--- src/rtl/gpio_bank_pkg.sv ---
// Register map, bus write-size encodings and the byte-lane mask helper shared by tinyQV peripherals.
package gpio_bank_pkg;

   localparam int unsigned GPIO_ADDR_W = 3;
   localparam int unsigned GPIO_DATA_W = 32;

   localparam logic [GPIO_ADDR_W-1:0] GPIO_REG_OUT      = 3'd0;
   localparam logic [GPIO_ADDR_W-1:0] GPIO_REG_IN       = 3'd1;
   localparam logic [GPIO_ADDR_W-1:0] GPIO_REG_OUT_SEL  = 3'd2;
   localparam logic [GPIO_ADDR_W-1:0] GPIO_REG_IRQ_EN   = 3'd3;
   localparam logic [GPIO_ADDR_W-1:0] GPIO_REG_RISE_EN  = 3'd4;
   localparam logic [GPIO_ADDR_W-1:0] GPIO_REG_FALL_EN  = 3'd5;
   localparam logic [GPIO_ADDR_W-1:0] GPIO_REG_PEND     = 3'd6;
   localparam logic [GPIO_ADDR_W-1:0] GPIO_REG_DEBOUNCE = 3'd7;

   typedef enum logic [1:0] {
      WR_BYTE = 2'b00,
      WR_HALF = 2'b01,
      WR_WORD = 2'b10,
      WR_NONE = 2'b11
   } wr_size_e;

   // Bits of the 32-bit write word that a given access size is allowed to touch.
   function automatic logic [GPIO_DATA_W-1:0] write_mask(input logic [1:0] write_n);
      logic [GPIO_DATA_W-1:0] mask;
      case (wr_size_e'(write_n))
         WR_BYTE: mask = 32'h0000_00FF;
         WR_HALF: mask = 32'h0000_FFFF;
         WR_WORD: mask = 32'hFFFF_FFFF;
         default: mask = 32'h0000_0000;
      endcase
      return mask;
   endfunction

endpackage

--- src/rtl/gpio_pin_filter.sv ---
// Per-pin input path: synchroniser, optional debounce (GPIO_DEBOUNCE_EN), prev flop and qualified edges.
module gpio_pin_filter
   import gpio_bank_pkg::*;
#(
   parameter int unsigned SYNC_STAGES = 2
) (
   input  logic clk,
   input  logic rstn,
   input  logic pin,
   input  logic arm,
   input  logic rise_en,
   input  logic fall_en,
`ifdef GPIO_DEBOUNCE_EN
   input  logic tick,
   input  logic debounce_on,
`endif
   output logic filt_c,
   output logic rise_c,
   output logic fall_c
);

   logic [SYNC_STAGES-1:0] sync_q;
   logic                   sync_bit;
   logic                   prev_q;

   assign sync_bit = sync_q[SYNC_STAGES-1];

   always_ff @(posedge clk) begin
      if (!rstn) begin
         sync_q <= '0;
         prev_q <= 1'b0;
      end else begin
         sync_q <= {sync_q[SYNC_STAGES-2:0], pin};
         prev_q <= filt_c;
      end
   end

`ifdef GPIO_DEBOUNCE_EN
   logic       stable_q;
   logic [1:0] stab_cnt_q;

   // Accept a new level only after three consecutive ticks disagree with the held one.
   always_ff @(posedge clk) begin
      if (!rstn) begin
         stable_q   <= 1'b0;
         stab_cnt_q <= 2'd0;
      end else if (!debounce_on) begin
         stable_q   <= sync_bit;
         stab_cnt_q <= 2'd0;
      end else if (tick) begin
         if (sync_bit == stable_q) begin
            stab_cnt_q <= 2'd0;
         end else if (stab_cnt_q == 2'd2) begin
            stable_q   <= sync_bit;
            stab_cnt_q <= 2'd0;
         end else begin
            stab_cnt_q <= stab_cnt_q + 2'd1;
         end
      end
   end

   assign filt_c = debounce_on ? stable_q : sync_bit;
`else
   assign filt_c = sync_bit;
`endif

   assign rise_c = arm & rise_en &  filt_c & ~prev_q;
   assign fall_c = arm & fall_en & ~filt_c &  prev_q;

endmodule

--- src/rtl/gpio_bank.sv ---
// tinyQV GPIO bank: output muxing, synchronised inputs, sticky edge interrupts.
// Optional input debounce is built when GPIO_DEBOUNCE_EN is defined.
module gpio_bank
   import gpio_bank_pkg::*;
#(
   parameter int unsigned NUM_PINS    = 8,
   parameter int unsigned SYNC_STAGES = 2
) (
   input  logic                   clk,
   input  logic                   rstn,
   input  logic                   sel,
   input  logic [2:0]             addr,
   input  logic [1:0]             write_n,
   input  logic [31:0]            data_in,
   output logic [31:0]            data_out,
   input  logic [NUM_PINS-1:0]    pin_in,
   input  logic [NUM_PINS-1:0]    periph_out,
   output logic [NUM_PINS-1:0]    pin_out,
   output logic                   irq
);

   localparam logic [2:0] ARM_CYC = 3'(SYNC_STAGES + 1);

   logic [NUM_PINS-1:0] out_q, out_sel_q, irq_en_q, rise_en_q, fall_en_q, pend_q;
   logic [NUM_PINS-1:0] filt, rise, fall;
   logic [NUM_PINS-1:0] wmask, wbits, pend_clr;
   logic [31:0]         wmask_full;
   logic                wr_en;
   logic [2:0]          arm_cnt_q;
   logic                armed;
   logic                unused_bits;

   assign wr_en      = sel && (wr_size_e'(write_n) != WR_NONE);
   assign wmask_full = write_mask(write_n);
   assign wmask      = NUM_PINS'(wmask_full);
   assign wbits      = NUM_PINS'(data_in) & wmask;
   assign pend_clr   = (wr_en && addr == GPIO_REG_PEND) ? wbits : '0;
   assign unused_bits = ^{data_in, wmask_full};

   // Hold off edge detection until the synchronisers have flushed after reset.
   assign armed = (arm_cnt_q == ARM_CYC);

   always_ff @(posedge clk) begin
      if (!rstn) begin
         arm_cnt_q <= 3'd0;
      end else if (!armed) begin
         arm_cnt_q <= arm_cnt_q + 3'd1;
      end
   end

`ifdef GPIO_DEBOUNCE_EN
   logic [7:0] debounce_q, tick_cnt_q;
   logic       tick, debounce_on;

   assign debounce_on = (debounce_q != 8'd0);
   assign tick        = (tick_cnt_q == debounce_q);

   // Tick divider; a DEBOUNCE write restarts the period.
   always_ff @(posedge clk) begin
      if (!rstn) begin
         debounce_q <= 8'd0;
         tick_cnt_q <= 8'd0;
      end else if (wr_en && addr == GPIO_REG_DEBOUNCE) begin
         debounce_q <= (debounce_q & ~wmask_full[7:0]) | (data_in[7:0] & wmask_full[7:0]);
         tick_cnt_q <= 8'd0;
      end else if (tick) begin
         tick_cnt_q <= 8'd0;
      end else begin
         tick_cnt_q <= tick_cnt_q + 8'd1;
      end
   end
`endif

   for (genvar i = 0; i < NUM_PINS; i++) begin : g_pin
      gpio_pin_filter #(
         .SYNC_STAGES (SYNC_STAGES)
      ) u_filter (
         .clk         (clk),
         .rstn        (rstn),
         .pin         (pin_in[i]),
         .arm         (armed),
         .rise_en     (rise_en_q[i]),
         .fall_en     (fall_en_q[i]),
`ifdef GPIO_DEBOUNCE_EN
         .tick        (tick),
         .debounce_on (debounce_on),
`endif
         .filt_c      (filt[i]),
         .rise_c      (rise[i]),
         .fall_c      (fall[i])
      );
   end

   // Register writes; a new edge beats a same-cycle W1C on PEND.
   always_ff @(posedge clk) begin
      if (!rstn) begin
         out_q     <= '0;
         out_sel_q <= '0;
         irq_en_q  <= '0;
         rise_en_q <= '0;
         fall_en_q <= '0;
         pend_q    <= '0;
      end else begin
         if (wr_en) begin
            case (addr)
               GPIO_REG_OUT:     out_q     <= (out_q     & ~wmask) | wbits;
               GPIO_REG_OUT_SEL: out_sel_q <= (out_sel_q & ~wmask) | wbits;
               GPIO_REG_IRQ_EN:  irq_en_q  <= (irq_en_q  & ~wmask) | wbits;
               GPIO_REG_RISE_EN: rise_en_q <= (rise_en_q & ~wmask) | wbits;
               GPIO_REG_FALL_EN: fall_en_q <= (fall_en_q & ~wmask) | wbits;
               default: ;
            endcase
         end
         pend_q <= (pend_q & ~pend_clr) | rise | fall;
      end
   end

   always_comb begin
      data_out = '0;
      case (addr)
         GPIO_REG_OUT:      data_out = 32'(out_q);
         GPIO_REG_IN:       data_out = 32'(filt);
         GPIO_REG_OUT_SEL:  data_out = 32'(out_sel_q);
         GPIO_REG_IRQ_EN:   data_out = 32'(irq_en_q);
         GPIO_REG_RISE_EN:  data_out = 32'(rise_en_q);
         GPIO_REG_FALL_EN:  data_out = 32'(fall_en_q);
         GPIO_REG_PEND:     data_out = 32'(pend_q);
`ifdef GPIO_DEBOUNCE_EN
         GPIO_REG_DEBOUNCE: data_out = 32'(debounce_q);
`else
         GPIO_REG_DEBOUNCE: data_out = '0;
`endif
      endcase
   end

   assign pin_out = (out_q & out_sel_q) | (periph_out & ~out_sel_q);
   assign irq     = |(pend_q & irq_en_q);

endmodule

--- config.mk ---
export PLATFORM = asap7
export DESIGN_NAME = gpio_bank
export DESIGN_NICKNAME = d
export VERILOG_FILES = /design/src/rtl/gpio_bank_pkg.sv /design/src/rtl/gpio_pin_filter.sv /design/src/rtl/gpio_bank.sv
export SDC_FILE = /design/constraint.sdc
export NUM_CORES = 1
export LEC_CHECK = 0
export BUFFER_PORTS_ARGS = -buffer_cell BUFx3_ASAP7_75t_R
export CAP_MARGIN = 10
export CELL_PAD_IN_SITES_DETAIL_PLACEMENT = 0
export CELL_PAD_IN_SITES_GLOBAL_PLACEMENT = 2
export CORE_MARGIN = 1.2
export CORE_UTILIZATION = 35
export CORNER = WC
export CTS_BUF_LIST = BUFx16f_ASAP7_75t_R
export CTS_CLUSTER_DIAMETER = 20
export DETAILED_ROUTE_END_ITERATION = 6
export PLACE_DENSITY_LB_ADDON = 0.15
export SETUP_SLACK_MARGIN = 40.0
export SYNTH_ARGS = -nofsm -noshare
export SYNTH_HDL_FRONTEND = slang
export SYNTH_HIERARCHICAL = 1
export SYNTH_MINIMUM_KEEP_SIZE = 0
export SYNTH_SLANG_ARGS = --single-unit
--- constraint.sdc ---
# times in ps, capacitances in fF
create_clock -name clk -period 420 [get_ports clk]
set_clock_uncertainty 15 [all_clocks]
set_input_delay 42 -clock clk [delete_from_list [all_inputs] [get_ports clk]]
set_output_delay 42 -clock clk [all_outputs]
set_load 1 [all_outputs]
After elaboration in Yosys (flattened, before gate mapping)

Cells that the tools add are included.

Add/subtract/negate cells: 1
Eq/ne operators: 11
Mux-type cells: 3
Bitwise logic cells: 85
Reductions and logical operators: 10

Operators with widths:

| cell                                                | number |
|---|---|
| case mux 32 bit (8 select lines)                    | 1 |
| AND 8 bit                                           | 10 |
| bitwise OR 8 bit                                    | 8 |
| AND 1 bit                                           | 48 |
| NOT 8 bit                                           | 3 |
| case mux 8 bit (3 select lines)                     | 1 |
| NOT 1 bit                                           | 16 |
| equality test 3 bit, second input constant          | 4 |
| AND reduction 2 bit                                 | 5 |
| equality test 3 x 2 -> 1 bit, second input constant | 3 |
| two-way mux 8 bit                                   | 1 |
| OR reduction 8 bit                                  | 1 |
| adder 3 x 1 -> 3 bit, second input constant         | 1 |
| equality test 3 x 1 -> 1 bit, second input constant | 1 |
| logical NOT 3 bit                                   | 1 |
| equality test 2 x 1 -> 1 bit, second input constant | 1 |
| equality test 2 bit, second input constant          | 1 |
| logical AND 1 bit                                   | 2 |
| logical NOT 2 bit                                   | 1 |
| inequality test 2 bit, second input constant        | 1 |

Register bits after elaboration: 75
Input bits: 56
Word-level logic and storage cells: 133

Longest topological paths before layout

Gate-level depths: netlist of the first run.

Word-level depth: 8
Depth in mapped cells: 9
Gate-level depth less buffers: 5

Modules after synthesis

The synthesis of the first run kept the hierarchy.

Modules (own cells, without submodules):

| module          | instances | cells each | area an instance (um^2) |
|---|---|---|---|
| gpio_bank       | 1         | 411        | 48.362 |
| gpio_pin_filter | 8         | 11         | 1.545 |

Worst setup path before layout of the first run

No wires, ideal clock.

Path type: reg2reg
From: reg arm_cnt_q[0]
To: reg pend_q[0]
Library setup time: 29.5 ps
Data arrival time: 335.3 ps
Slack: 40.2 ps
Stages on the path, launching flop included: 6
Period minus slack after synthesis: 379.8 ps
Path through: DFFHQNx1 > INVx1 > AND3x1 > AND4x2 > OR5x1 > AND3x1

Longest elaborated chain between the ends: 6
Elaborated cells on any way between the ends: 9

RTL lines:

| item                          | RTL line              | text |
|---|---|---|
| from (decl)                   | gpio_bank.sv:29       | `logic [2:0] arm_cnt_q;` |
| from (signal assigned)        | gpio_bank.sv:47       | `arm_cnt_q <= arm_cnt_q + 3'd1;` |
| equality test 3 x 2 -> 1 bit  | gpio_bank.sv:41       | `assign armed = (arm_cnt_q == ARM_CYC);` |
| named net armed               | gpio_bank.sv:30       | `logic armed;` |
| AND 1 bit (3 in a row)        | gpio_pin_filter.sv:67 | `assign rise_c = arm & rise_en & filt_c & ~prev_q;` |
| named net rise[0]             | gpio_bank.sv:25       | `logic [NUM_PINS-1:0] filt, rise, fall;` |
| bitwise OR 8 bit (2 in a row) | gpio_bank.sv:114      | `pend_q <= (pend_q & ~pend_clr) \| rise \| fall;` |
| to (signal assigned)          | gpio_bank.sv:114      |  |
| to (decl)                     | gpio_bank.sv:24       | `logic [NUM_PINS-1:0] out_q, out_sel_q, irq_en_q, rise_en_q, fall_en_q, pend_q;` |

The timed path passes the listed nets, and every way through them passes these cells.
A chain may end at the register's enable or synchronous reset.

Final worst setup path of the first run

From: reg rise_en_q[6]
To: out data_out[6]

Longest elaborated chain between the ends: 1

RTL lines:

| item                             | RTL line         | text |
|---|---|---|
| from (decl)                      | gpio_bank.sv:24  |  |
| from (signal assigned)           | gpio_bank.sv:109 | `GPIO_REG_RISE_EN: rise_en_q <= (rise_en_q & ~wmask) \| wbits;` |
| case mux 32 bit (8 select lines) | gpio_bank.sv:120 | `case (addr)` |
| to (decl)                        | gpio_bank.sv:15  | `output logic [31:0] data_out,` |

Every way passes these cells. The select of a mux whose other input is x is not followed.

==> impl_metrics.json, run 1 <==
{
  "final_cell_mix": "DFFHQNx1, INVx1, BUFx3",
  "worstPathCellList": "NOR2x1, AO21x1, AO32x1, OR4x1, BUFx3",
  "core_um2": 170,
  "dieArea_um2": 242,
  "p_total_mw": 0.426,
  "clk_latency_ps": 66,
  "fin_ws_ps": 13.8,
  "row_count": 48,
  "synthesis.area_um2": 60.7,
  "grt_max_degree": 37,
  "num_vias": 4065,
  "dpl_cell_area_um2": 60.4,
  "synth_comb_area_leader": "simple AND/OR/NAND/NOR gates",
  "async_flop_share": 0,
  "drt_wl_total_mm": 1.24,
  "synth_seq_cells": 75,
  "critPathSlowestCell": "DFFHQNx1",
  "yosys.area_share.xor_xnor": 0,
  "path_clk_slew_ps": 16,
  "place.gp.congestion": 0.559,
  "cts_tree": "built",
  "power_leakage_nw": 911,
  "required_ps": 363,
  "synth-simple-area-share": 0.261,
  "powerDensity_nw_per_um2": 6400,
  "crit_fanout": 2,
  "cts_buffers": 9,
  "synthFlopType": "DFFHQNx1",
  "track_usage": 0.0637,
  "grt_pass1_wl_mm": 1.92,
  "n_antenna_cell": 0,
  "critPathArrivalTime_ps": 349,
  "tightest_slew_ps": 129,
  "r2r_slack_ps": 50,
  "rsz0062_at_grt": "yes",
  "critPathKind": "reg2out",
  "seq_area_frac_synth": 0.360,
  "avgRoutedWirePerCell_um": 1.95,
  "setup_viol": 0,
  "cts_root_buf": "BUFx16f",
  "final_common_cell": "DFFHQNx1",
  "drt_iter0_drc": 154,
  "maxSlewHeadroom": 0.597,
  "first_global_vias": 3765,
  "drt_first_pass_iters": 4,
  "endpoint": "data_out[6]",
  "syn_area_per_cell_um2": 0.122,
  "cp-end-kind": "output pin",
  "drc": 0,
  "critPathLaunchType": "register",
  "synth_cell_types": 29,
  "fin_crit_sh": 0.967,
  "ant_nets": 0,
  "start_util": 0.357,
  "synth_fa_ha_area_frac": 0,
  "ios": 97,
  "drive_above_1_share": 0.423,
  "die_h_um": 15.6,
  "status": "finished, final reports clean",
  "drv_cap": 0,
  "slew_viol_final": 0,
  "port_buffers": 48,
  "dp_hpwl_um": 936,
  "finalHoldViolations": 0,
  "max_freq_ghz": 2.46,
  "htreeDepth": 3,
  "post-route-min-period_ps": 406,
  "clock_path_buffers": 2,
  "synthCells": 499,
  "final_area_um2": 66.5,
  "ir_drop_mv": 2.16,
  "area_delta_synth_final_pct": 9.48,
  "crit_start": "rise_en_q[6]",
  "die-width_um": 15.6,
  "r2r_end": "pend_q[2]",
  "fin_nets": 592,
  "setup_tns_ps": 0,
  "ff2ff_path_depth": 6,
  "grt.overflow.total": 0,
  "via_per_inst": 6.38,
  "place_ws_ps": 28.4,
  "max_stage_delay_ps": 85,
  "hp-class": "in2reg",
  "r2r-start": "arm_cnt_q[0]",
  "ys.warnings.count": 40,
  "synth_compound_area_frac": 0.159,
  "cts_sinks": 75
}
## per-layer routing
layer / wire length, µm / vias to the layer above / track usage
M3: 595 / 208 / 0.125
M7: 0 / - / 0
M4: 89 / 46 / 0.0217
M6: 0 / 0 / 0
M2: 514 / 2161 / 0.140
M1: - / 1650 / -
M5: 45 / 0 / 0.0228
## report_power, final
group / switching [mW] / internal (mW) / leakage (nW)
clock network: 0.0711 / 0.130 / 75.3
registers: 0.00379 / 0.174 / 197
logic: 0.0222 / 0.0229 / 639
total: 0.0972 / 0.328 / 911
## kinds of logic after synthesis
family,count (synthesis)
AO/OA/AOI/OAI,85
buffers and inverters,168
flip-flops,75
other,1
AND/OR/NAND/NOR,170
## cells in the mapped netlist, drive strengths merged, types with 4 or more instances
| cell type | instances | share of area |
|---|---|---|
| BUF | 90 | 0.16 |
| INV | 78 | 0.063 |
| DFFHQN | 75 | 0.36 |
| NAND2 | 48 | 0.069 |
| OA211 | 45 | 0.086 |
| AND2 | 42 | 0.061 |
| NOR2 | 18 | 0.026 |
| AND4 | 17 | 0.032 |
| AO21 | 16 | 0.023 |
| OR3 | 15 | 0.022 |
| AND3 | 11 | 0.016 |
| OR5 | 11 | 0.021 |
| OR4 | 8 | 0.013 |
| AO32 | 7 | 0.013 |
| OA21 | 6 | 0.010 |
| AO221 | 4 | 0.0096 |
| AO22 | 4 | 0.0086 |
## worst max-delay path, delay by kind of cell, from the launching register on
kind	cells	cell delay, ps
buffers and inverters	1	33
AND/OR/NAND/NOR	2	86
AO/OA/AOI/OAI	2	79
flip-flops	1	85
## worst min path at each step
| stage | from | endpoint | slack (ps) | depth (start not counted) |
|---|---|---|---|---|
| floorplan | rstn | g_pin[0].u_filter/prev_q | 37 | 1 |
| global placement | pin_in[7] | g_pin[7].u_filter/sync_q[0] | 62 | 2 |
| detailed placement | pin_in[7] | g_pin[7].u_filter/sync_q[0] | 62 | 2 |
| CTS | pin_in[1] | g_pin[1].u_filter/sync_q[0] | 14 | 3 |
| global route | pin_in[1] | g_pin[1].u_filter/sync_q[0] | 14 | 3 |
| finish | pin_in[1] | g_pin[1].u_filter/sync_q[0] | 17 | 3 |
## area by class of cell
class,count,area (µm²)
flip-flops and latches,75,21.9
fillers,894,104
multi-input cells,255,25.6
tie cells,24,1.05
repair buffers,93,7.73
clock buffers,10,3.21
inverters,78,3.88
clock inverters,6,0.365
well taps,96,2.80
## sequential cells by signal, summed over array words and instances, names as in the netlist
name                   cells
g_pin.u_filter/sync_q     16
irq_en_q                   8
arm_cnt_q                  3
pend_q                     8
out_sel_q                  8
g_pin.u_filter/prev_q      8
fall_en_q                  8
rise_en_q                  8
out_q                      8
## through the flow
stage / util / hold slack [ps] / instances
detailed placement: 0.355 / 61.9 / 589
CTS: 0.388 / 13.7 / 631
finish: 0.391 / 16.9 / 637
global route: 0.391 / 13.8 / 637
global placement: 0.355 / 61.7 / 589
floorplan: - / 36.6 / 522
## repair_timing
item	in CTS	in global routing
hold endpoints to repair	8	0
endpoints found under the setup margin	8	17
hold buffers	8	0
gates resized for setup	2	4
pin swaps	10	5
setup buffers	18	6
Power figures use the tool's default switching activity.
==> inputs of run 2 (changes only) <==
--- a/config.mk
+++ b/config.mk
@@ -6,15 +6,14 @@
 export NUM_CORES = 1
 export LEC_CHECK = 0
 export BUFFER_PORTS_ARGS = -buffer_cell BUFx3_ASAP7_75t_R
-export CAP_MARGIN = 10
 export CELL_PAD_IN_SITES_DETAIL_PLACEMENT = 0
 export CELL_PAD_IN_SITES_GLOBAL_PLACEMENT = 2
 export CORE_MARGIN = 1.2
 export CORE_UTILIZATION = 35
 export CORNER = WC
-export CTS_BUF_LIST = BUFx16f_ASAP7_75t_R
 export CTS_CLUSTER_DIAMETER = 20
 export DETAILED_ROUTE_END_ITERATION = 6
+export MAX_ROUTING_LAYER = M5
 export PLACE_DENSITY_LB_ADDON = 0.15
 export SETUP_SLACK_MARGIN = 40.0
 export SYNTH_ARGS = -nofsm -noshare
==> run 2 against run 1 <==
Net effect:
- the flow now finishes with violations (setup timing)
- clock power is 31% lower
- critical path depth stayed put
- non-clock buffer count is 16 higher
- routed wire length is 0.24% lower
- worst hold slack worse by 12 ps
- clock-buffer cell count is 2 higher
- first-iteration DRC count is 33% lower
- largest power group is now sequential cells
==> impl_metrics.json, run 2 (synthesis results as in run 1) <==
{
  "critPathLaunchType": "register",
  "grt.overflow.total": 0,
  "m2_usage": 0.139,
  "fin_ws_ps": -23.5,
  "final_cells": 653,
  "critPathArrivalTime_ps": 387,
  "largest_reg_flops": 16,
  "m3_usage": 0.125,
  "ir_drop_mv": 2.80,
  "drt_first_pass_iters": 4,
  "fin_nets": 608,
  "max_freq_ghz": 2.25,
  "p_sw_mw": 0.0910,
  "power.internal_mw": 0.272,
  "htreeDepth": 3,
  "p_clk_frac": 0.386,
  "dieArea_um2": 242,
  "pwr-share-comb": 0.132,
  "post-route-min-period_ps": 444,
  "worstPathCellList": "NOR2x1, AO21x1, AO32x1, OR4x1, BUFx3",
  "fin_crit_sh": 1.06,
  "cts_root_buf": "BUFx4",
  "status": "finished with violations",
  "powerDensity_nw_per_um2": 5460,
  "num_vias": 4098,
  "maxSlewHeadroom": 0.638,
  "crit_fanout": 2,
  "final_common_cell": "DFFHQNx1",
  "avgRoutedWirePerCell_um": 1.90,
  "track_usage": 0.0817,
  "place_ws_ps": 30.9,
  "cts_tree": "built",
  "slew_viol_final": 0,
  "area_delta_synth_final_pct": 9.80,
  "ios": 97,
  "die-width_um": 15.6,
  "ff2ff_path_depth": 6,
  "rsz0062_at_grt": "yes",
  "busiest_layer": "M2",
  "clk_latency_ps": 95,
  "dp_cells": 589,
  "grt_pass1_wl_mm": 1.92,
  "ant_nets": 0,
  "dp_hpwl_um": 940,
  "critPathSlowestCell": "DFFHQNx1",
  "drt_iter0_drc": 103,
  "hold_depth": 3,
  "required_ps": 363,
  "top_register": "g_pin.u_filter/sync_q",
  "cp-end-kind": "output pin",
  "drive_above_1_share": 0.445,
  "start_util": 0.357,
  "tightest_slew_ps": 116,
  "cts_buffers": 9,
  "drt_wl_total_mm": 1.24,
  "r2r-start": "arm_cnt_q[1]",
  "core_um2": 170,
  "crit_start": "rise_en_q[6]",
  "final_cell_mix": "DFFHQNx1, INVx1, BUFx3",
  "setup_viol": 6,
  "clock_path_buffers": 2,
  "dpl_cell_area_um2": 60.4,
  "path_clk_slew_ps": 40,
  "p_total_mw": 0.364,
  "n_antenna_cell": 0,
  "final_area_um2": 66.7,
  "violations": "setup timing",
  "critPathKind": "reg2out",
  "grt_max_degree": 34,
  "die_h_um": 15.6,
  "first_global_vias": 3801,
  "min-delay-start": "rstn",
  "cts_sinks": 75,
  "seqPwrFrac": 0.482,
  "drc": 0,
  "place.gp.congestion": 0.601,
  "row_count": 48,
  "drv_cap": 0,
  "grtUsagem4": 0.0230,
  "swShare": 0.250,
  "hp-class": "in2reg",
  "power_leakage_nw": 896,
  "finalHoldViolations": 0,
  "max_stage_delay_ps": 93,
  "via_per_inst": 6.28,
  "port_buffers": 48
}
[run 2: cell types whose count changed in the layout (fill, tap and decap cells not counted), sizes merged]
| cell | change |
|---|---|
| BUF | +18 |
| INV | -3 |
| CKINVDC | +1 |
[run 2: layout make-up]
type,instances,area [µm²]
multi-input combinational,255,25.6
tie,24,1.05
tap,96,2.80
clock inverter,4,0.612
inverter,78,3.88
timing repair buffer,109,8.97
clock buffer,12,1.91
fill,909,103
sequential,75,21.9
[run 2: power by group through the flow]
stage | clock, mW | combinational, mW | sequential [mW]
final | 0.140 | 0.0479 | 0.175
after global routing | 0.149 | 0.0510 | 0.176
after CTS | 0.144 | 0.0476 | 0.176
after detailed placement | 0 | 0.0421 | 0.183
after global placement | 0 | 0.0421 | 0.183
after floorplan | 0 | 0.0380 | 0.182
[run 2: final timing paths]
path / to / slack [ps]
max: data_out[6] / -24
min: pend_q[1] / 5
max reg2reg: pend_q[3] / 55
min reg2reg: g_pin[4].u_filter/sync_q[1] / 69
[run 2: critical path, delay by kind of cell (launching register included)]
kind | cells | cell delay, ps
AND/OR/NAND/NOR | 2 | 86
flip-flops | 1 | 93
AO/OA/AOI/OAI | 2 | 81
buffers and inverters | 1 | 33
[run 2: routing by layer]
metal,wire length (µm),vias to the layer above,share of wire
M2,527,2180,0.43
M1,-,1682,-
M3,590,189,0.48
M6,0,0,0
M7,0,-,0
M5,43,0,0.035
M4,78,47,0.063
[run 2: repair_timing]
action	in CTS	in global routing
resized for setup	3	8
pin swaps	11	6
hold buffers	30	1
setup endpoints to repair	17	20
setup buffers	14	3
hold endpoints to repair	57	1
[run 2: through the flow]
step           hold slack, ps   util  setup TNS [ps]
3_5_place_dp             61.9  0.355               0
2_1_floorplan            36.6      -               0
4_1_cts                  2.28  0.390           -86.0
5_1_grt                  1.55  0.392            -171
3_3_place_gp             61.7  0.355               0
6_report                 4.62  0.392           -41.9
==> inputs of run 3 (changes only) <==
--- a/config.mk
+++ b/config.mk
@@ -13,6 +13,7 @@
 export CORNER = WC
 export CTS_CLUSTER_DIAMETER = 20
 export DETAILED_ROUTE_END_ITERATION = 6
+export GPL_TIMING_DRIVEN = 0
 export MAX_ROUTING_LAYER = M5
 export PLACE_DENSITY_LB_ADDON = 0.15
 export SETUP_SLACK_MARGIN = 40.0
==> run 3 against run 2 <==
Net effect:
- the flow still finishes with violations (setup timing)
- non-clock buffer count grew 80
- via count grew 12%
- flip-flop and latch count is the same
- total power grew 4.2%
- critical path depth is the same
- combinational power grew 24%
- sequential share of layout area shrank 3.8 points
- die area is the same
- cell count grew 12%
- cell area grew 13%
- critical endpoint unchanged
==> impl_metrics.json, run 3 (synthesis results as in run 1) <==
{
  "critPathLaunchType": "register",
  "violations": "setup timing",
  "r2r_slack_ps": 60,
  "post-route-util": 0.443,
  "area_delta_synth_final_pct": 24.0,
  "place_ws_ps": -6.98,
  "path_clk_slew_ps": 40,
  "ant_nets": 0,
  "die-width_um": 15.6,
  "maxSlewHeadroom": 0.608,
  "p_clk_frac": 0.380,
  "endpoint": "data_out[6]",
  "seqPwrFrac": 0.463,
  "via_per_inst": 6.24,
  "max_stage_delay_ps": 93,
  "first_global_vias": 4274,
  "fin_ws_ps": -15.2,
  "max_freq_ghz": 2.30,
  "p_sw_mw": 0.0920,
  "num_vias": 4571,
  "n_antenna_cell": 0,
  "drv_cap": 0,
  "cts_root_buf": "BUFx4",
  "critPathSlowestCell": "DFFHQNx1",
  "power_leakage_nw": 1190,
  "required_ps": 363,
  "largest_reg_flops": 16,
  "wl_m3_um": 658,
  "hold_depth": 4,
  "post-route-min-period_ps": 435,
  "power.internal_mw": 0.286,
  "dp_hpwl_mm": 1.07,
  "drt_first_pass_iters": 6,
  "clock_path_buffers": 2,
  "ir_drop_mv": 1.69,
  "htreeDepth": 3,
  "fin_crit_sh": 1.04,
  "cts_tree": "built",
  "port_buffers": 46,
  "grt_max_degree": 31,
  "hp-class": "in2reg",
  "swShare": 0.243,
  "p_total_mw": 0.379,
  "final_common_cell": "BUFx2",
  "top_register": "g_pin.u_filter/sync_q",
  "drt-m2-wl_um": 598,
  "fin_nets": 688,
  "cp-end-kind": "output pin",
  "core_um2": 170,
  "setup_viol": 4,
  "drt_wl_total_mm": 1.43,
  "drive_above_1_share": 0.521,
  "final_cell_mix": "BUFx2, BUFx3, DFFHQNx1",
  "avgRoutedWirePerCell_um": 1.95,
  "start_util": 0.357,
  "critPathKind": "reg2out",
  "row_count": 48,
  "tightest_slew_ps": 125,
  "dieArea_um2": 242,
  "place.gp.congestion": 0.623,
  "critPathArrivalTime_ps": 378,
  "grt_pass1_wl_mm": 2.19,
  "dp_cells": 664,
  "finalHoldViolations": 0,
  "drc": 0,
  "track_usage": 0.0955,
  "final_cells": 733,
  "crit_start": "rise_en_q[6]",
  "r2r-start": "arm_cnt_q[0]",
  "slew_viol_final": 0,
  "die_h_um": 15.6,
  "status": "finished with violations",
  "powerDensity_nw_per_um2": 5030,
  "grt.overflow.total": 0,
  "setup_tns_ps": -34.0,
  "clk_latency_ps": 95,
  "cts_buffers": 9,
  "cts_sinks": 75,
  "drt_iter0_drc": 75,
  "r2r_end": "pend_q[4]",
  "crit_fanout": 2,
  "ff2ff_path_depth": 5,
  "ios": 97,
  "pwr-share-comb": 0.156,
  "wl_m4_um": 116,
  "rsz0062_at_grt": "yes",
  "worstPathCellList": "NOR2x1, AO21x1, AO32x1, OR4x1, BUFx3",
  "fillers": 961
}
-- run 3: changes by cell type in the layout (fill, tap and decap cells not counted), moves of 2 or more --
cell / before / now
AO22x1: 4 / 2
AO22x2: 0 / 2
BUFx12f: 0 / 5
BUFx2: 49 / 87
BUFx3: 57 / 78
BUFx6f: 2 / 21
-- run 3: cell type report --
type / count / area [µm²] / area share
Buffer: 90 / 9.43 / 0.125
Tie cell: 24 / 1.05 / 0.0139
Multi-Input combinational cell: 255 / 25.7 / 0.342
Clock buffer: 14 / 2.14 / 0.0285
Timing Repair Buffer: 99 / 7.96 / 0.106
Inverter: 78 / 3.89 / 0.0517
Tap cell: 96 / 2.80 / 0.0372
Clock inverter: 2 / 0.423 / 0.00561
Sequential cell: 75 / 21.9 / 0.290
-- run 3: metrics by stage --
stage | instance area (µm²) | hold WS [ps]
finish | 75.3 | 9.38
global placement | 68.6 | 61.7
CTS | 74.9 | 4.30
global route | 75.3 | 1.37
floorplan | 61.7 | 36.6
detailed placement | 68.6 | 61.9
-- run 3: what timing repair did --
action / in CTS / in global routing
cloned: 0 / 0
pin swaps: 11 / 5
setup buffers: 27 / 2
endpoints found under the hold margin: 16 / 2
hold buffers: 22 / 2
resized for setup: 5 / 8
setup endpoints to repair: 17 / 13
-- run 3: worst min-delay path by stage --
stage          startpoint                     endpoint  slack, ps
2_1_floorplan        rstn     g_pin[0].u_filter/prev_q         37
3_3_place_gp    pin_in[0]  g_pin[0].u_filter/sync_q[0]         62
3_5_place_dp    pin_in[4]  g_pin[4].u_filter/sync_q[0]         62
4_1_cts         pin_in[2]  g_pin[2].u_filter/sync_q[0]          4
5_1_grt        data_in[2]                 rise_en_q[2]          1
6_report        pin_in[1]  g_pin[1].u_filter/sync_q[0]          9
-- run 3: power groups by stage --
stage               Clock, mW  Sequential, mW  Combinational [mW]
floorplan                   0           0.182              0.0380
global placement            0           0.183              0.0534
detailed placement          0           0.183              0.0535
CTS                     0.146           0.176              0.0588
global route            0.152           0.176              0.0627
finish                  0.144           0.176              0.0592
-- run 3: per-layer routing --
layer / GRT usage / part of all wire / up-vias
M1: - / - / 1842
M2: 0.165 / 0.42 / 2426
M3: 0.142 / 0.46 / 254
M4: 0.0258 / 0.081 / 49
M5: 0.0257 / 0.039 / 0
M6: - / 0 / 0
M7: - / 0 / -
-- run 3: critical path, delay by kind of cell (launching register included) --
family	cells	cell delay (ps)
DFF	1	93
and+or+nand+nor	2	81
AOI/OAI and AO/OA	2	77
buffers and inverters	1	32
